[src/rtl/inv_mix_columns.sv]
// Multi-cycle AES InvMixColumns engine: one column per three cycles via iterated xtime.
// Define INV_MIX_FWD_EN to add the i_fwd port selecting forward MixColumns per state.
module inv_mix_columns (
   input  logic         clk,
   input  logic         rst,
   input  logic         i_valid,
   output logic         o_ready,
   input  logic [127:0] i_state,
   output logic         o_valid,
   input  logic         i_ready,
`ifdef INV_MIX_FWD_EN
   input  logic         i_fwd,
`endif
   output logic [127:0] o_state
);

   localparam logic [2:0] IDLE = 3'd0;
   localparam logic [2:0] X2   = 3'd1;
   localparam logic [2:0] X4   = 3'd2;
   localparam logic [2:0] X8   = 3'd3;
   localparam logic [2:0] DONE = 3'd4;

   logic [2:0]   state;
   logic [1:0]   col;
   logic [127:0] a_reg;
   logic [31:0]  a2;
   logic [31:0]  a4;
   logic [31:0]  cur;
   logic [31:0]  a8;
   logic [31:0]  res;
   logic         fwd;

   function automatic logic [7:0] xtime(input logic [7:0] b);
      return {b[6:0], 1'b0} ^ (b[7] ? 8'h1B : 8'h00);
   endfunction

   function automatic logic [31:0] xtime_w(input logic [31:0] w);
      logic [31:0] r;
      r = '0;
      for (int unsigned i = 0; i < 4; i++)
         r[8*i +: 8] = xtime(w[8*i +: 8]);
      return r;
   endfunction

   function automatic logic [31:0] rotl8(input logic [31:0] w);
      return {w[23:0], w[31:24]};
   endfunction

   function automatic logic [31:0] rotl16(input logic [31:0] w);
      return {w[15:0], w[31:16]};
   endfunction

   function automatic logic [31:0] rotl24(input logic [31:0] w);
      return {w[7:0], w[31:8]};
   endfunction

   // Row r of a rotl-by-8k word holds row r+k, giving the mod-4 row offsets
   function automatic logic [31:0] col_inv(input logic [31:0] a, input logic [31:0] m2,
                                           input logic [31:0] m4, input logic [31:0] m8);
      logic [31:0] m14, m11, m13, m9;
      m14 = m8 ^ m4 ^ m2;
      m11 = m8 ^ m2 ^ a;
      m13 = m8 ^ m4 ^ a;
      m9  = m8 ^ a;
      return m14 ^ rotl8(m11) ^ rotl16(m13) ^ rotl24(m9);
   endfunction

   function automatic logic [31:0] col_fwd(input logic [31:0] a, input logic [31:0] m2);
      return m2 ^ rotl8(m2 ^ a) ^ rotl16(a) ^ rotl24(a);
   endfunction

   always_comb begin
      cur = '0;
      case (col)
         2'd0:    cur = a_reg[127:96];
         2'd1:    cur = a_reg[95:64];
         2'd2:    cur = a_reg[63:32];
         default: cur = a_reg[31:0];
      endcase
   end

   always_comb begin
      a8  = xtime_w(a4);
      res = fwd ? col_fwd(cur, a2) : col_inv(cur, a2, a4, a8);
   end

   assign o_ready = rst && (state == IDLE);
   assign o_valid = (state == DONE);

   always_ff @(posedge clk) begin
      if (!rst) begin
         state   <= IDLE;
         col     <= '0;
         a_reg   <= '0;
         a2      <= '0;
         a4      <= '0;
         fwd     <= 1'b0;
         o_state <= '0;
      end else begin
         case (state)
            IDLE: begin
               if (i_valid) begin
                  a_reg   <= i_state;
`ifdef INV_MIX_FWD_EN
                  fwd     <= i_fwd;
`else
                  fwd     <= 1'b0;
`endif
                  col     <= '0;
                  a2      <= '0;
                  a4      <= '0;
                  o_state <= '0;
                  state   <= X2;
               end
            end
            X2: begin
               a2    <= xtime_w(cur);
               state <= X4;
            end
            X4: begin
               a4    <= xtime_w(a2);
               state <= X8;
            end
            X8: begin
               case (col)
                  2'd0:    o_state[127:96] <= res;
                  2'd1:    o_state[95:64]  <= res;
                  2'd2:    o_state[63:32]  <= res;
                  default: o_state[31:0]   <= res;
               endcase
               if (col == 2'd3) begin
                  state <= DONE;
               end else begin
                  col   <= col + 2'd1;
                  state <= X2;
               end
            end
            DONE: begin
               if (i_ready)
                  state <= IDLE;
            end
            default: state <= IDLE;
         endcase
      end
   end

endmodule

[config.mk]
export PLATFORM = ihp-sg13g2
export DESIGN_NAME = inv_mix_columns
export DESIGN_NICKNAME = d
export VERILOG_FILES = /design/src/rtl/inv_mix_columns.sv
export SDC_FILE = /design/constraint.sdc
export NUM_CORES = 1
export LEC_CHECK = 0
export BUFFER_PORTS_ARGS = -buffer_cell sg13g2_buf_2
export CORE_ASPECT_RATIO = 0.5
export CORE_MARGIN = 22
export CORE_UTILIZATION = 47
export DETAILED_ROUTE_END_ITERATION = 12
export GPL_TIMING_DRIVEN = 0
export PLACE_DENSITY = 0.75
export SETUP_SLACK_MARGIN = 0.02
export SLEW_MARGIN = 40
export SYNTH_ARGS = -nofsm -noshare
export SYNTH_HDL_FRONTEND = slang
export SYNTH_SLANG_ARGS = --single-unit
[constraint.sdc]
create_clock -name clk -period 1.9 [get_ports clk]
set_clock_uncertainty 0.2 [all_clocks]
set_input_delay 0.19 -clock clk [delete_from_list [all_inputs] [get_ports clk]]
set_output_delay 0.19 -clock clk [all_outputs]
set_load 0.005 [all_outputs]
### Word level (Yosys, flattened, before mapping)

Index checks and enable logic that the tools add are counted.

| word-level totals | value |
|---|---|
| bits in registers | 325 |
| output and inout port bits | 130 |
| logic and storage cells | 90 |

| cells by class | value |
|---|---|
| add/subtract/negate cells | 1 |
| equal/unequal tests | 14 |
| multiplexer cells | 29 |
| bitwise operators | 21 |
| reduce and logical (&&, ||, !) cells | 16 |

Operator list:

| kind | number |
|---|---|
| 32-bit XOR | 9 |
| 128-bit case mux with 2 select lines | 1 |
| 32-bit two-way mux | 5 |
| 128-bit two-way mux | 1 |
| 32-bit case mux with 2 select lines | 2 |
| 32-bit case mux with 3 select lines | 1 |
| 8-bit by 5-bit XOR with 8-bit output | 12 |
| 5-bit two-way mux | 12 |
| 3-bit case mux with 5 select lines | 1 |
| 3-bit AND reduction | 5 |
| 3-bit two-way mux | 3 |
| 2-bit by 1-bit != test with 1-bit output (second input constant) | 4 |
| 2-bit AND reduction | 4 |
| 3-bit by 2-bit == test with 1-bit output (second input constant) | 2 |
| 2-bit != test (second input constant) | 3 |
| 2-bit nonzero test | 3 |
| 2-bit == test (second input constant) | 2 |
| 2-bit two-way mux | 2 |
| 2-bit case mux with 2 select lines | 1 |
| 3-bit by 1-bit == test with 1-bit output (second input constant) | 1 |
| 3-bit == test (second input constant) | 1 |
| 3-bit logical NOT | 1 |
| 3-bit OR reduction | 1 |
| 2-bit by 1-bit adder with 2-bit output (second input constant) | 1 |
| other kinds (3) | 3 |

### Depth between registers and ports, before layout

Gate-level depths: netlist of run 1.

| depth | value |
|---|---|
| depth in word-level cells | 9 |
| mapped depth | 11 |

### Worst setup path after synthesis of run 1

OpenSTA, ideal clock, no wires.

| path | value |
|---|---|
| path kind | register -> register |
| start point | register col[0] |
| end point | register o_state[24] |
| library setup time | 0.126 ns |
| arrival | 1.363 ns |
| required time | 1.574 ns |
| slack | 0.210 ns |
| stages on the path, launching flop included | 9 |
| path buffers | 3 |
| clock period less this slack | 1.690 ns |
| cell sequence | dfrbpq_1 > buf_2 > buf_8 > buf_4 > mux4_1 > xnor2_1 > xor2_1 > xnor2_1 > o21ai_1 |

| on the way | value |
|---|---|
| longest elaborated chain between the ends | 8 |
| elaborated cells between the ends (all ways) | 15 |
| classes of those cells | eq/ne: 3; mux: 3; bitwise: 6; reduce/logical: 3 |

Ends and longest elaborated chain:

| what | RTL line | text |
|---|---|---|
| start: declaration | 24 | `logic [1:0] col;` |
| start signal: assignment | 134 | `col <= col + 2'd1;` |
| 2-bit == test (tied with other cells) | 74, 125 |  |
| 32-bit case mux with 3 select lines | 74 | `case (col)` |
| 32-bit XOR | 62 | `m11 = m8 ^ m2 ^ a;` |
| 32-bit XOR (3 in series) | 65 | `return m14 ^ rotl8(m11) ^ rotl16(m13) ^ rotl24(m9);` |
| 32-bit two-way mux | 125 | `case (col)` |
| 128-bit case mux with 2 select lines | 100 | `case (state)` |
| end signal: assignment | 129 | `default: o_state[31:0] <= res;` |
| end: declaration | 14 | `output logic [127:0] o_state` |

Several ways; a longest one is shown, not always the timed one. The select of a mux whose other input is x is not followed.
A chain may end at the register's enable or synchronous reset.

### Worst setup path in the final report of run 1

| path | value |
|---|---|
| start point | register col[0] |
| end point | register o_state[100] |

| on the way | value |
|---|---|
| longest elaborated chain between the ends | 8 |
| elaborated cells between the ends (all ways) | 14 |
| classes of those cells | eq/ne: 3; mux: 3; bitwise: 6; reduce/logical: 2 |

Ends and longest elaborated chain:

| what | RTL line | text |
|---|---|---|
| 2-bit == test (tied with other cells) | 74 |  |
| 32-bit case mux with 3 select lines | 74 |  |
| 32-bit XOR | 62 |  |
| 32-bit XOR (3 in series) | 65 |  |
| 32-bit two-way mux | 125 |  |
| 128-bit case mux with 2 select lines | 100 |  |
| end signal: assignment | 126 | `2'd0: o_state[127:96] <= res;` |

Several ways; a longest one is shown, not always the timed one. The select of a mux whose other input is x is not followed.

==> run_results.csv, run 1 <==
group,metric,value,unit
outcome,status,"complete, but fails checks",
outcome,violations,"setup timing",
synthesis,synth_seq_cells,325,
worst_hold_path,min_path_cells,3,
placed_design,place_inst,2070,
placed_design,hpwl,58.04,mm
synthesis,synth_top_cell_by_area,"dfrbpq_1",
power,leakage,1.606,µW
cells_and_area,nets,2493,
clock_tree,h-tree-depth,3,
clock_tree,clock-sinks,325,
synthesis,yosys_warnings,1,
worst_setup_path,reg2reg_depth,12,
grt,grt_antenna_before_repair,0,
floorplanning,fp.dieW,393.6,µm
timing,fmax,0.5201,GHz
synthesis,synth-seq-area-share,55.43,%
run,drv_cap,0,
clock_tree,clk_latency,0.28,ns
cells_and_area,antennaDiodeCount,0,
worst_setup_path,crit_fanout,8,
synthesis,syn_inst,1401,
clock_tree,tritoncts,"done",
drt,drc,0,
timing,tns,-0.09841,ns
clock_tree,root_buffer,"buf_16",
power,switching_power,4189,µW
worst_setup_path,crit_required,1.84,ns
drt,first_iter_violations,826,
placed_design,place_congestion,0.4993,
synthesis,synth.cell_area,0.02872,mm²
floorplanning,io_pins,262,
floorplanning,start_util,47.27,%
floorplanning,die_h,218.8,µm
synthesis,synth_commonest_cells,"325 x dfrbpq_1, 174 x xnor2_1, 166 x and2_1, 148 x o21ai_1, 134 x nand2_1",
power,clockPowerShare,32.9,%
worst_setup_path,cp.depth,12,
floorplanning,die-area,0.08612,mm²
synthesis,synth_ff_type,"dfrbpq_1",
power,p_int,15960,µW
power,pwr-share-seq,49.1,%
worst_setup_path,worstSetupEndpointType,"flip-flop",
grt,grt_pass1_vias,13630,
worst_setup_path,cp_slowest_stage_delay,0.29,ns
drt,vias,13840,
worst_hold_path,min_path_type,"input port to flip-flop",
worst_setup_path,arrival,1.86,ns
drt,wire_per_inst,35.12,µm
drt,dr.pass1.iters,5,
timing,setup_viol,8,
power,p_sw_share,20.79,%
power,power_frac_comb,18.0,%
worst_setup_path,crit_slowest_cell,"mux4_1",
worst_setup_path,critPathLaunchType,"flip-flop",
floorplanning,tap_cells,0,
synthesis,synth_area_leaders,"dfrbpq_1 55%, xnor2_1 8.8%, mux2_1 8.1%, and2_1 5.2%, o21ai_1 4.7%",
clock_tree,cts_buffer_depth,3,
cells_and_area,area_delta_synth_final,42.28,%
power,vdd_drop_max,13.27,mV
timing,worst_pin_slew,0.4212,ns
synthesis,yosys.area.top_type_share,55.43,%
drt,ant_nets,0,
worst_setup_path,critical_path_class,"flip-flop to flip-flop",
grt,track_usage,11.90,%
cells_and_area,finalNonFillerCells,2367,
timing,slew_headroom,83.20,%
power,powerDensity,493.1,mW/mm²
worst_setup_path,critPathTopFamily,"buffers and inverters",
placed_design,portBuffers,260,
floorplanning,core.rowCount,46,
drt,vias_per_cell,5.847,
timing,period_share,101.2,%
timing,period_minus_slack,1.923,ns
timing,hold_viol_final,0,
grt,grt_max_degree,9,
floorplanning,core,0.06076,mm²
clock_tree,path_clk_slew,0.03,ns
cells_and_area,fill_cells,2656,
timing,fin_ws,-0.02259,ns
timing,grt_setup_unrepaired,"yes",
clock_tree,cts_buffers,50,
synthesis,synth.most_common_cell,"dfrbpq_1",
worst_setup_path,worstPathCellList,"buf_8 -> buf_16 -> buf_16 -> buf_1 -> buf_8 -> buf_16 -> mux4_1 -> xnor2_1 -> xnor2_1 -> xor2_1 -> buf_8 -> o21ai_1",
timing,drv_slew,0,
drt,drt_wl_total,83.14,mm
grt,overflow,0,
synthesis,synth.avg_cell_area,20.50,µm²
grt,grt_pass1_wl,113.8,mm
timing,drv_fanout,0,
cells_and_area,drive_above_1_share,19.39,%
worst_setup_path,timing.critical_path.buf_inv,7,
synthesis,yosysUniqueCellTypes,21,
## worst paths after layout
| kind | start | end | slack, ns |
|---|---|---|---|
| worst max-delay path | col[0] | o_state[100] | -0.02 |
| worst min-delay path | rst | a4[8] | 0.04 |
| worst max register to register | col[0] | o_state[100] | -0.02 |
| worst min register to register | o_state[101] | o_state[101] | 0.08 |
## cell families (layout without fill, tap and decap cells)
group	Yosys count	in the layout	synth area share (%)
buffers and inverters	111	753	2.969
muxes	164	164	12.79
xor gates and xnor gates	215	215	10.87
other	1	325	0.02527
DFF	325	325	55.43
and+or+nand+nor	379	379	11.08
AOI/OAI and AO/OA	206	206	6.835
## layer usage
layer   vias up  GRT usage (%)  routed length [µm]
Metal1     6631              -                   -
Metal2     6601          30.73               44720
Metal3      602          17.67               33230
Metal4        6         0.6709                5097
Metal5        -              0                  98
## area by class of cell
cell class	count	area, µm²	share of cell area (%)
Sequential cell	325	15920	38.96
Tie cell	325	2359	5.771
Clock buffer	58	2609	6.384
Multi-Input combinational cell	964	11990	29.34
Buffer	100	979.8	2.397
Timing Repair Buffer	590	6980	17.08
Inverter	5	27.22	0.06659
## tightest hold or removal path: stages
cell and delay, ns:
buf_1 0.09, buf_1 0.12, nor2b_1 0.08
## through the flow
stage / utilization (%) / cell area [µm²] / total power, µW / setup slack, ns / hold WS, ns
2_1_floorplan: - / 31080 / 11550 / 0.2104 / 0.07017
3_3_place_gp: 55.03 / 33430 / 12400 / -0.4247 / 0.07086
3_5_place_dp: 56.04 / 34050 / 12540 / -1.271 / 0.07558
4_1_cts: 66.36 / 40320 / 19870 / 0.01531 / 0.02079
5_1_grt: 67.26 / 40870 / 20610 / -0.08369 / 0.02345
6_report: 67.26 / 40870 / 20150 / -0.02259 / 0.03809
## cell usage in the layout, fill, tap and decap left out
cell type,instances
and2_1,164
nor2b_2,1
a21oi_2,3
nand2_1,132
buf_8,49
nor2_2,1
dlygate4sd3_1,132
nand3_1,12
nor2b_1,54
buf_4,18
nand2_2,2
buf_2,316
and2_2,2
mux2_1,129
o21ai_1,148
dfrbpq_2,1
a21oi_1,2
nor2_1,6
inv_1,5
nand2b_1,1
mux4_1,35
tiehi,325
xor2_1,41
dfrbpq_1,324
nor3_1,2
buf_16,64
a22oi_1,53
xnor2_1,174
nor3_2,2
buf_1,169
## power groups by stage
stage	sequential [µW]	combinational [µW]	clock [µW]
after global routing	9910	3840	6860
after global placement	9940	2460	0
after floorplan	9900	1660	0
after detailed placement	9950	2590	0
final	9900	3620	6630
after CTS	9880	3410	6580
## timing repair
| item | in CTS | in global routing |
|---|---|---|
| endpoints found under the setup margin | 275 | 224 |
| hold buffers | 132 | 0 |
| setup buffers | 74 | 39 |
| gates resized for setup | 85 | 50 |
| pin swaps | 44 | 89 |
| endpoints found under the hold margin | 132 | 0 |
(Power assumes the default switching activity.)
==> run 2, diff against run 1 <==
--- a/config.mk
+++ b/config.mk
@@ -5,13 +5,15 @@
 export SDC_FILE = /design/constraint.sdc
 export NUM_CORES = 1
 export LEC_CHECK = 0
+export ABC_AREA = 1
+export ABC_CLOCK_PERIOD_IN_PS = 1900
 export BUFFER_PORTS_ARGS = -buffer_cell sg13g2_buf_2
 export CORE_ASPECT_RATIO = 0.5
-export CORE_MARGIN = 22
+export CORE_MARGIN = 25
 export CORE_UTILIZATION = 47
 export DETAILED_ROUTE_END_ITERATION = 12
 export GPL_TIMING_DRIVEN = 0
-export PLACE_DENSITY = 0.75
+export PLACE_DENSITY = 0.74
 export SETUP_SLACK_MARGIN = 0.02
 export SLEW_MARGIN = 40
 export SYNTH_ARGS = -nofsm -noshare
==> run 2 against run 1 <==
The run still ends with setup timing unresolved. Sequential share of layout area fell by 4.3 points. Routed wire length increased by 29%. Sequential power barely moved. Global-route usage up 1.1 points. Critical endpoint is now o_state[32]. Utilization rose by 1.0 points. Critical path depth grew 4.
==> run_results.csv, run 2 <==
group,metric,value,unit
grt,grt_pass1_wl,144.6,mm
run,drv_cap,0,
timing,grt_setup_unrepaired,"yes",
synthesis,yosys.area.top_type_share,49.02,%
outcome,status,"complete, but fails checks",
synthesis,synth.cell_area,0.03248,mm²
timing,slew_headroom,86.12,%
worst_setup_path,reg2reg_depth,16,
placed_design,hpwl,75.09,mm
power,vdd_drop_max,16.28,mV
worst_hold_path,min_path_cells,2,
worst_setup_path,r2r_start,"col[1]",
worst_setup_path,critPathLaunchType,"flip-flop",
grt,grt_pass1_vias,17710,
worst_setup_path,arrival,2.08,ns
worst_setup_path,crit_slowest_cell,"xor2_1",
cells_and_area,final_cell_mix,"341 x buf_2, 325 x tiehi, 322 x dfrbpq_1",
placed_design,dpl_worst_slack,-0.8299,ns
clock_tree,cts_buffers,50,
grt,grt_antenna_before_repair,0,
synthesis,synth-seq-area-share,49.02,%
timing,drv_slew,0,
floorplanning,die-area,0.09949,mm²
floorplanning,tap_cells,0,
grt,overflow,0,
worst_setup_path,timing.rr.end,"o_state[32]",
power,powerDensity,442.6,mW/mm²
clock_tree,tritoncts,"done",
timing,hold_viol_final,0,
worst_hold_path,hp-start,"a_reg[4]",
synthesis,synth_seq_cells,325,
clock_tree,clk_latency,0.28,ns
synthesis,synth.avg_cell_area,15.84,µm²
floorplanning,core.rowCount,48,
floorplanning,io_pins,262,
placed_design,place_area,0.03805,mm²
synthesis,yosysUniqueCellTypes,33,
worst_setup_path,critical_path_class,"flip-flop to flip-flop",
synthesis,synth.most_common_cell,"dfrbpq_1",
clock_tree,clock-sinks,325,
cells_and_area,finish.utilization,68.29,%
synthesis,syn_inst,2051,
floorplanning,core,0.06732,mm²
worst_setup_path,worstSetupEndpointType,"flip-flop",
floorplanning,fp.dieW,421.8,µm
cells_and_area,final_cell_area,0.04598,mm²
worst_setup_path,cp_slowest_stage_delay,0.29,ns
power,leakage,1.750,µW
power,switching_power,4473,µW
drt,drt_wl_total,107.2,mm
cells_and_area,final_common_cell,"buf_2",
power,pwr-share-seq,50.4,%
synthesis,synth_commonest_cells,"325 x dfrbpq_1, 290 x o21ai_1, 288 x a21oi_1, 194 x xnor2_1, 191 x nand2_1",
power,power.total,20350,µW
cells_and_area,area_delta_synth_final,41.55,%
synthesis,yosys_warnings,1,
power,power_frac_comb,16.7,%
grt,grt_max_degree,9,
drt,wire_per_inst,35.07,µm
worst_setup_path,worstPathCellList,"buf_16 -> nand2_2 -> buf_8 -> buf_16 -> buf_16 -> buf_16 -> o21ai_1 -> buf_1 -> nor2b_2 -> nand2_2 -> nand2_2 -> xnor2_1 -> xor2_1 -> nand2_2 -> buf_8 -> a21oi_2",
placed_design,place_congestion,0.5201,
worst_setup_path,crit_fanout,8,
drt,dr.pass1.iters,5,
drt,ant_nets,0,
worst_hold_path,hold_end,"a_reg[4]",
drt,vias_per_cell,6.094,
clock_tree,path_clk_slew,0.03,ns
cells_and_area,nets,3182,
timing,setup_viol,127,
timing,fmax,0.4711,GHz
power,p_int,15870,µW
cells_and_area,drive_above_1_share,24.08,%
cells_and_area,finalNonFillerCells,3056,
clock_tree,root_buffer,"buf_16",
drt,vias,18620,
timing,worst_pin_slew,0.3481,ns
timing,fin_ws,-0.2226,ns
placed_design,portBuffers,260,
timing,period_minus_slack,2.123,ns
placed_design,place_inst,2754,
outcome,violations,"setup timing",
drt,first_iter_violations,1967,
grt,track_usage,13.01,%
synthesis,synth_ff_type,"dfrbpq_1",
cells_and_area,fill_cells,2988,
worst_setup_path,crit_required,1.86,ns
floorplanning,die_h,235.9,µm
timing,period_share,111.7,%
worst_hold_path,min_path_type,"flip-flop to flip-flop",
clock_tree,cts_buffer_depth,3,
power,clockPowerShare,32.9,%
worst_setup_path,rrSetupSlack,-0.22,ns
synthesis,synth_area_leaders,"dfrbpq_1 49%, xnor2_1 8.7%, o21ai_1 8.1%, a21oi_1 8.0%, nand2_1 4.3%",
floorplanning,start_util,48.25,%
timing,drv_fanout,0,
drt,drc,0,
cells_and_area,antennaDiodeCount,0,
synthesis,synth_top_cell_by_area,"dfrbpq_1",
power,p_sw_share,21.98,%
clock_tree,h-tree-depth,3,
[run 2: changes by cell type after synthesis, sizes merged, moves of 20 or more]
cell    before  now
a21oi        5  298
mux2       129    0
nor2b       55    7
buf        106  217
nand3       12   49
nand2b       1   31
nand2      134  198
inv          5  184
o21ai      148  290
mux4        35    0
nor2         7  130
and2       166    0
xnor2      174  194
[run 2: worst max-delay path by stage]
stage	endpoint	startpoint
3_5_place_dp	o_state[25]	col[1]
5_1_grt	o_state[57]	col[1]
4_1_cts	o_state[57]	col[1]
2_1_floorplan	o_state[101]	col[1]
6_report	o_state[32]	col[1]
3_3_place_gp	o_state[57]	col[1]
[run 2: per-layer routing]
layer   global-route usage [%]  vias to the layer above  wire length (µm)
Metal1                       -                     8609                 -
Metal2                   32.03                     8681             51340
Metal3                   19.48                     1298             44220
Metal4                   1.871                       35             11440
Metal5                  0.1939                        -               162
[run 2: per-stage QoR]
stage	hold slack (ns)	TNS, ns
2_1_floorplan	0.06935	0
3_3_place_gp	0.07942	-14.78
3_5_place_dp	0.08522	-98.26
4_1_cts	0.09319	-6.104
5_1_grt	0.06394	-27.77
6_report	0.09456	-17.17
[run 2: kinds of logic after synthesis]
family,Yosys count,synth area share (%)
AOI/OAI and AO/OA,636,18.24
xor gates and xnor gates,253,11.31
buffers and inverters,401,10.49
DFF,325,49.02
other,1,0.02235
and+or+nand+nor,435,10.92
[run 2: what timing repair did]
item                       in CTS  in global routing
setup buffers                 100                 27
cloned                          0                  0
resized for setup             256                114
hold buffers                  130                  0
pin swaps                      91                 80
setup endpoints to repair     244                201
hold endpoints to repair      130                  0
[run 2: power groups by stage]
stage                     clock [µW]  combinational [µW]  sequential [µW]
after floorplan                    0                1600            10200
after CTS                       6600                3140            10200
after global placement             0                2480            10300
final                           6690                3410            10200
after global routing            6900                3640            10300
after detailed placement           0                2660            10300
[run 2: cell type report]
class	count	area [µm²]	area share, %
sequential	325	15930	34.64
multi-input combinational	1324	13950	30.34
inverter	184	1043	2.269
tie	325	2359	5.130
timing repair buffer	627	7470	16.25
clock buffer	58	2609	5.675
buffer	213	2618	5.695
[run 2: worst max-delay path, delay by kind of cell, from the launching register on]
family / cells / cell delay, ns
buffers and inverters: 7 / 0.64
xor gates and xnor gates: 2 / 0.39
and+or+nand+nor: 5 / 0.35
DFF: 1 / 0.20
AOI/OAI and AO/OA: 2 / 0.20
==> run 3, diff against run 2 <==
--- a/config.mk
+++ b/config.mk
@@ -6,11 +6,12 @@
 export NUM_CORES = 1
 export LEC_CHECK = 0
 export ABC_AREA = 1
-export ABC_CLOCK_PERIOD_IN_PS = 1900
+export ABC_CLOCK_PERIOD_IN_PS = 2200
 export BUFFER_PORTS_ARGS = -buffer_cell sg13g2_buf_2
 export CORE_ASPECT_RATIO = 0.5
 export CORE_MARGIN = 25
 export CORE_UTILIZATION = 47
+export CTS_CLUSTER_DIAMETER = 200
 export DETAILED_ROUTE_END_ITERATION = 12
 export GPL_TIMING_DRIVEN = 0
 export PLACE_DENSITY = 0.74
==> constraint.sdc (replaced) <==
create_clock -name clk -period 2.2 [get_ports clk]
set_clock_uncertainty 0.2 [all_clocks]
set_input_delay 0.22 -clock clk [delete_from_list [all_inputs] [get_ports clk]]
set_output_delay 0.22 -clock clk [all_outputs]
set_load 0.005 [all_outputs]
==> run 3 against run 2 <==
Critical path depth down 2. Hold slack about the same. First-iteration DRC count down 34%. Final cell count down 2.0%. Sequential share of layout area up 1.7 points. The run now ends clean. Global-route usage down 0.82 points. Power down 16%.
==> run_results.csv, run 3 (synthesized netlist as in run 2, its figures left out) <==
group,metric,value,unit
cells_and_area,area_delta_synth_final,34.77,%
floorplanning,tap_cells,0,
worst_setup_path,worstSetupEndpointType,"flip-flop",
placed_design,place_congestion,0.5201,
placed_design,hpwl,75.09,mm
power,clockPowerShare,33.2,%
timing,period_share,95.77,%
power,p_int,13570,µW
grt,grt_pass1_wl,135.9,mm
power,p_sw_share,20.94,%
power,powerDensity,392.2,mW/mm²
clock_tree,cts_buffer_depth,3,
clock_tree,clk_latency,0.28,ns
placed_design,portBuffers,260,
clock_tree,h-tree-depth,3,
timing,period_minus_slack,2.107,ns
drt,first_iter_violations,1299,
grt,overflow,0,
drt,wl_metal4,7.963,mm
cells_and_area,nets,3120,
run,drv_cap,0,
grt,grt_max_degree,9,
clock_tree,clock-sinks,325,
power,vdd_drop_max,10.90,mV
worst_setup_path,critical_path_class,"flip-flop to flip-flop",
timing,drv_fanout,0,
grt,grt_antenna_before_repair,0,
clock_tree,tritoncts,"done",
floorplanning,die_h,235.9,µm
timing,grt_setup_unrepaired,"yes",
clock_tree,cts_buffers,50,
power,power.total,17170,µW
outcome,status,"completed",
timing,fin_ws,0.09308,ns
drt,vias,17290,
floorplanning,core.rowCount,48,
worst_setup_path,crit_required,2.15,ns
drt,drc,0,
cells_and_area,final_cell_mix,"330 x buf_2, 325 x tiehi, 323 x dfrbpq_1",
drt,wire_per_inst,32.09,µm
drt,wl_metal2,47.26,mm
floorplanning,die-area,0.09949,mm²
power,pwr-share-seq,51.5,%
floorplanning,core,0.06732,mm²
worst_setup_path,arrival,2.06,ns
grt,grt_pass1_vias,16950,
power,power_frac_comb,15.4,%
power,switching_power,3595,µW
worst_setup_path,crit_fanout,8,
timing,worst_pin_slew,0.3805,ns
drt,drt_wl_total,96.09,mm
drt,dr.pass1.iters,5,
timing,setup_viol,0,
drt,dr_wl_metal3,40.58,mm
grt,track_usage,12.19,%
clock_tree,path_clk_slew,0.03,ns
placed_design,dpl_worst_slack,-0.5299,ns
timing,slew_headroom,84.83,%
timing,hold_viol_final,0,
floorplanning,fp.dieW,421.8,µm
cells_and_area,final_common_cell,"buf_2",
floorplanning,start_util,48.25,%
drt,ant_nets,0,
cells_and_area,drive_above_1_share,18.14,%
worst_hold_path,min_path_type,"flip-flop to flip-flop",
worst_setup_path,critPathLaunchType,"flip-flop",
clock_tree,root_buffer,"buf_16",
power,leakage,1.813,µW
drt,vias_per_cell,5.776,
floorplanning,io_pins,262,
cells_and_area,antennaDiodeCount,0,
timing,fmax,0.4746,GHz
timing,drv_slew,0,
## run 3: power groups by stage
stage          Clock [µW]  Sequential [µW]  Combinational (µW)
6_report             5700             8830                2640
5_1_grt              5930             8860                2860
4_1_cts              5700             8830                2530
3_5_place_dp            0             8890                2300
3_3_place_gp            0             8870                2140
2_1_floorplan           0             8850                1380
## run 3: metal layers
layer | track usage [%] | up-vias | share of wire (%)
Metal1 | - | 8477 | -
Metal2 | 29.82 | 7905 | 49
Metal3 | 18.84 | 898 | 42
Metal4 | 1.336 | 14 | 8.3
Metal5 | 0.07482 | - | 0.30
## run 3: layout make-up
cell class,instances,area (µm²)
Buffer,217,2424
Clock buffer,58,2609
Fill cell,3246,23550
Inverter,184,1034
Multi-Input combinational cell,1324,13300
Sequential cell,325,15930
Tie cell,325,2359
Timing Repair Buffer,561,6125
## run 3: per-stage QoR
step                       TNS [ns]  instance area, µm²  hold slack, ns  std cells  util, %
after global routing      -0.005705               43770          0.1051       2994    65.02
after detailed placement     -42.12               38050         0.08522       2754    56.52
after CTS                         0               43310         0.09291       2970    64.33
final                             0               43770         0.09421       2994    65.02
after floorplan                   0               34830         0.06935       2375        -
after global placement            0               37190         0.07942       2635    55.24
## run 3: path summary, 6_finish.rpt
path / start / end / slack, ns / cells after the start
worst min-delay path: a_reg[4] / a_reg[4] / 0.09 / 2
worst max-delay path: col[1] / o_state[32] / 0.09 / 14
worst min register to register: a_reg[4] / a_reg[4] / 0.09 / 2
worst max register to register: col[1] / o_state[32] / 0.09 / 14
## run 3: what timing repair did
item | CTS | global route
hold endpoints to repair | 130 | 0
setup endpoints to repair | 129 | 193
resized for setup | 55 | 51
setup buffers | 28 | 24
hold buffers | 130 | 0
pin swaps | 21 | 29
## run 3: worst max-delay path, stage by stage, from the launching register on
cell	delay, ns
dfrbpq_2	0.20
buf_16	0.09
inv_8	0.03
nand2_2	0.03
buf_8	0.08
buf_8	0.07
buf_4	0.11
nor2_1	0.07
nor2_2	0.08
nor2b_2	0.19
xor2_1	0.16
xnor2_1	0.12
xor2_1	0.27
nand2_2	0.18
a21oi_2	0.09
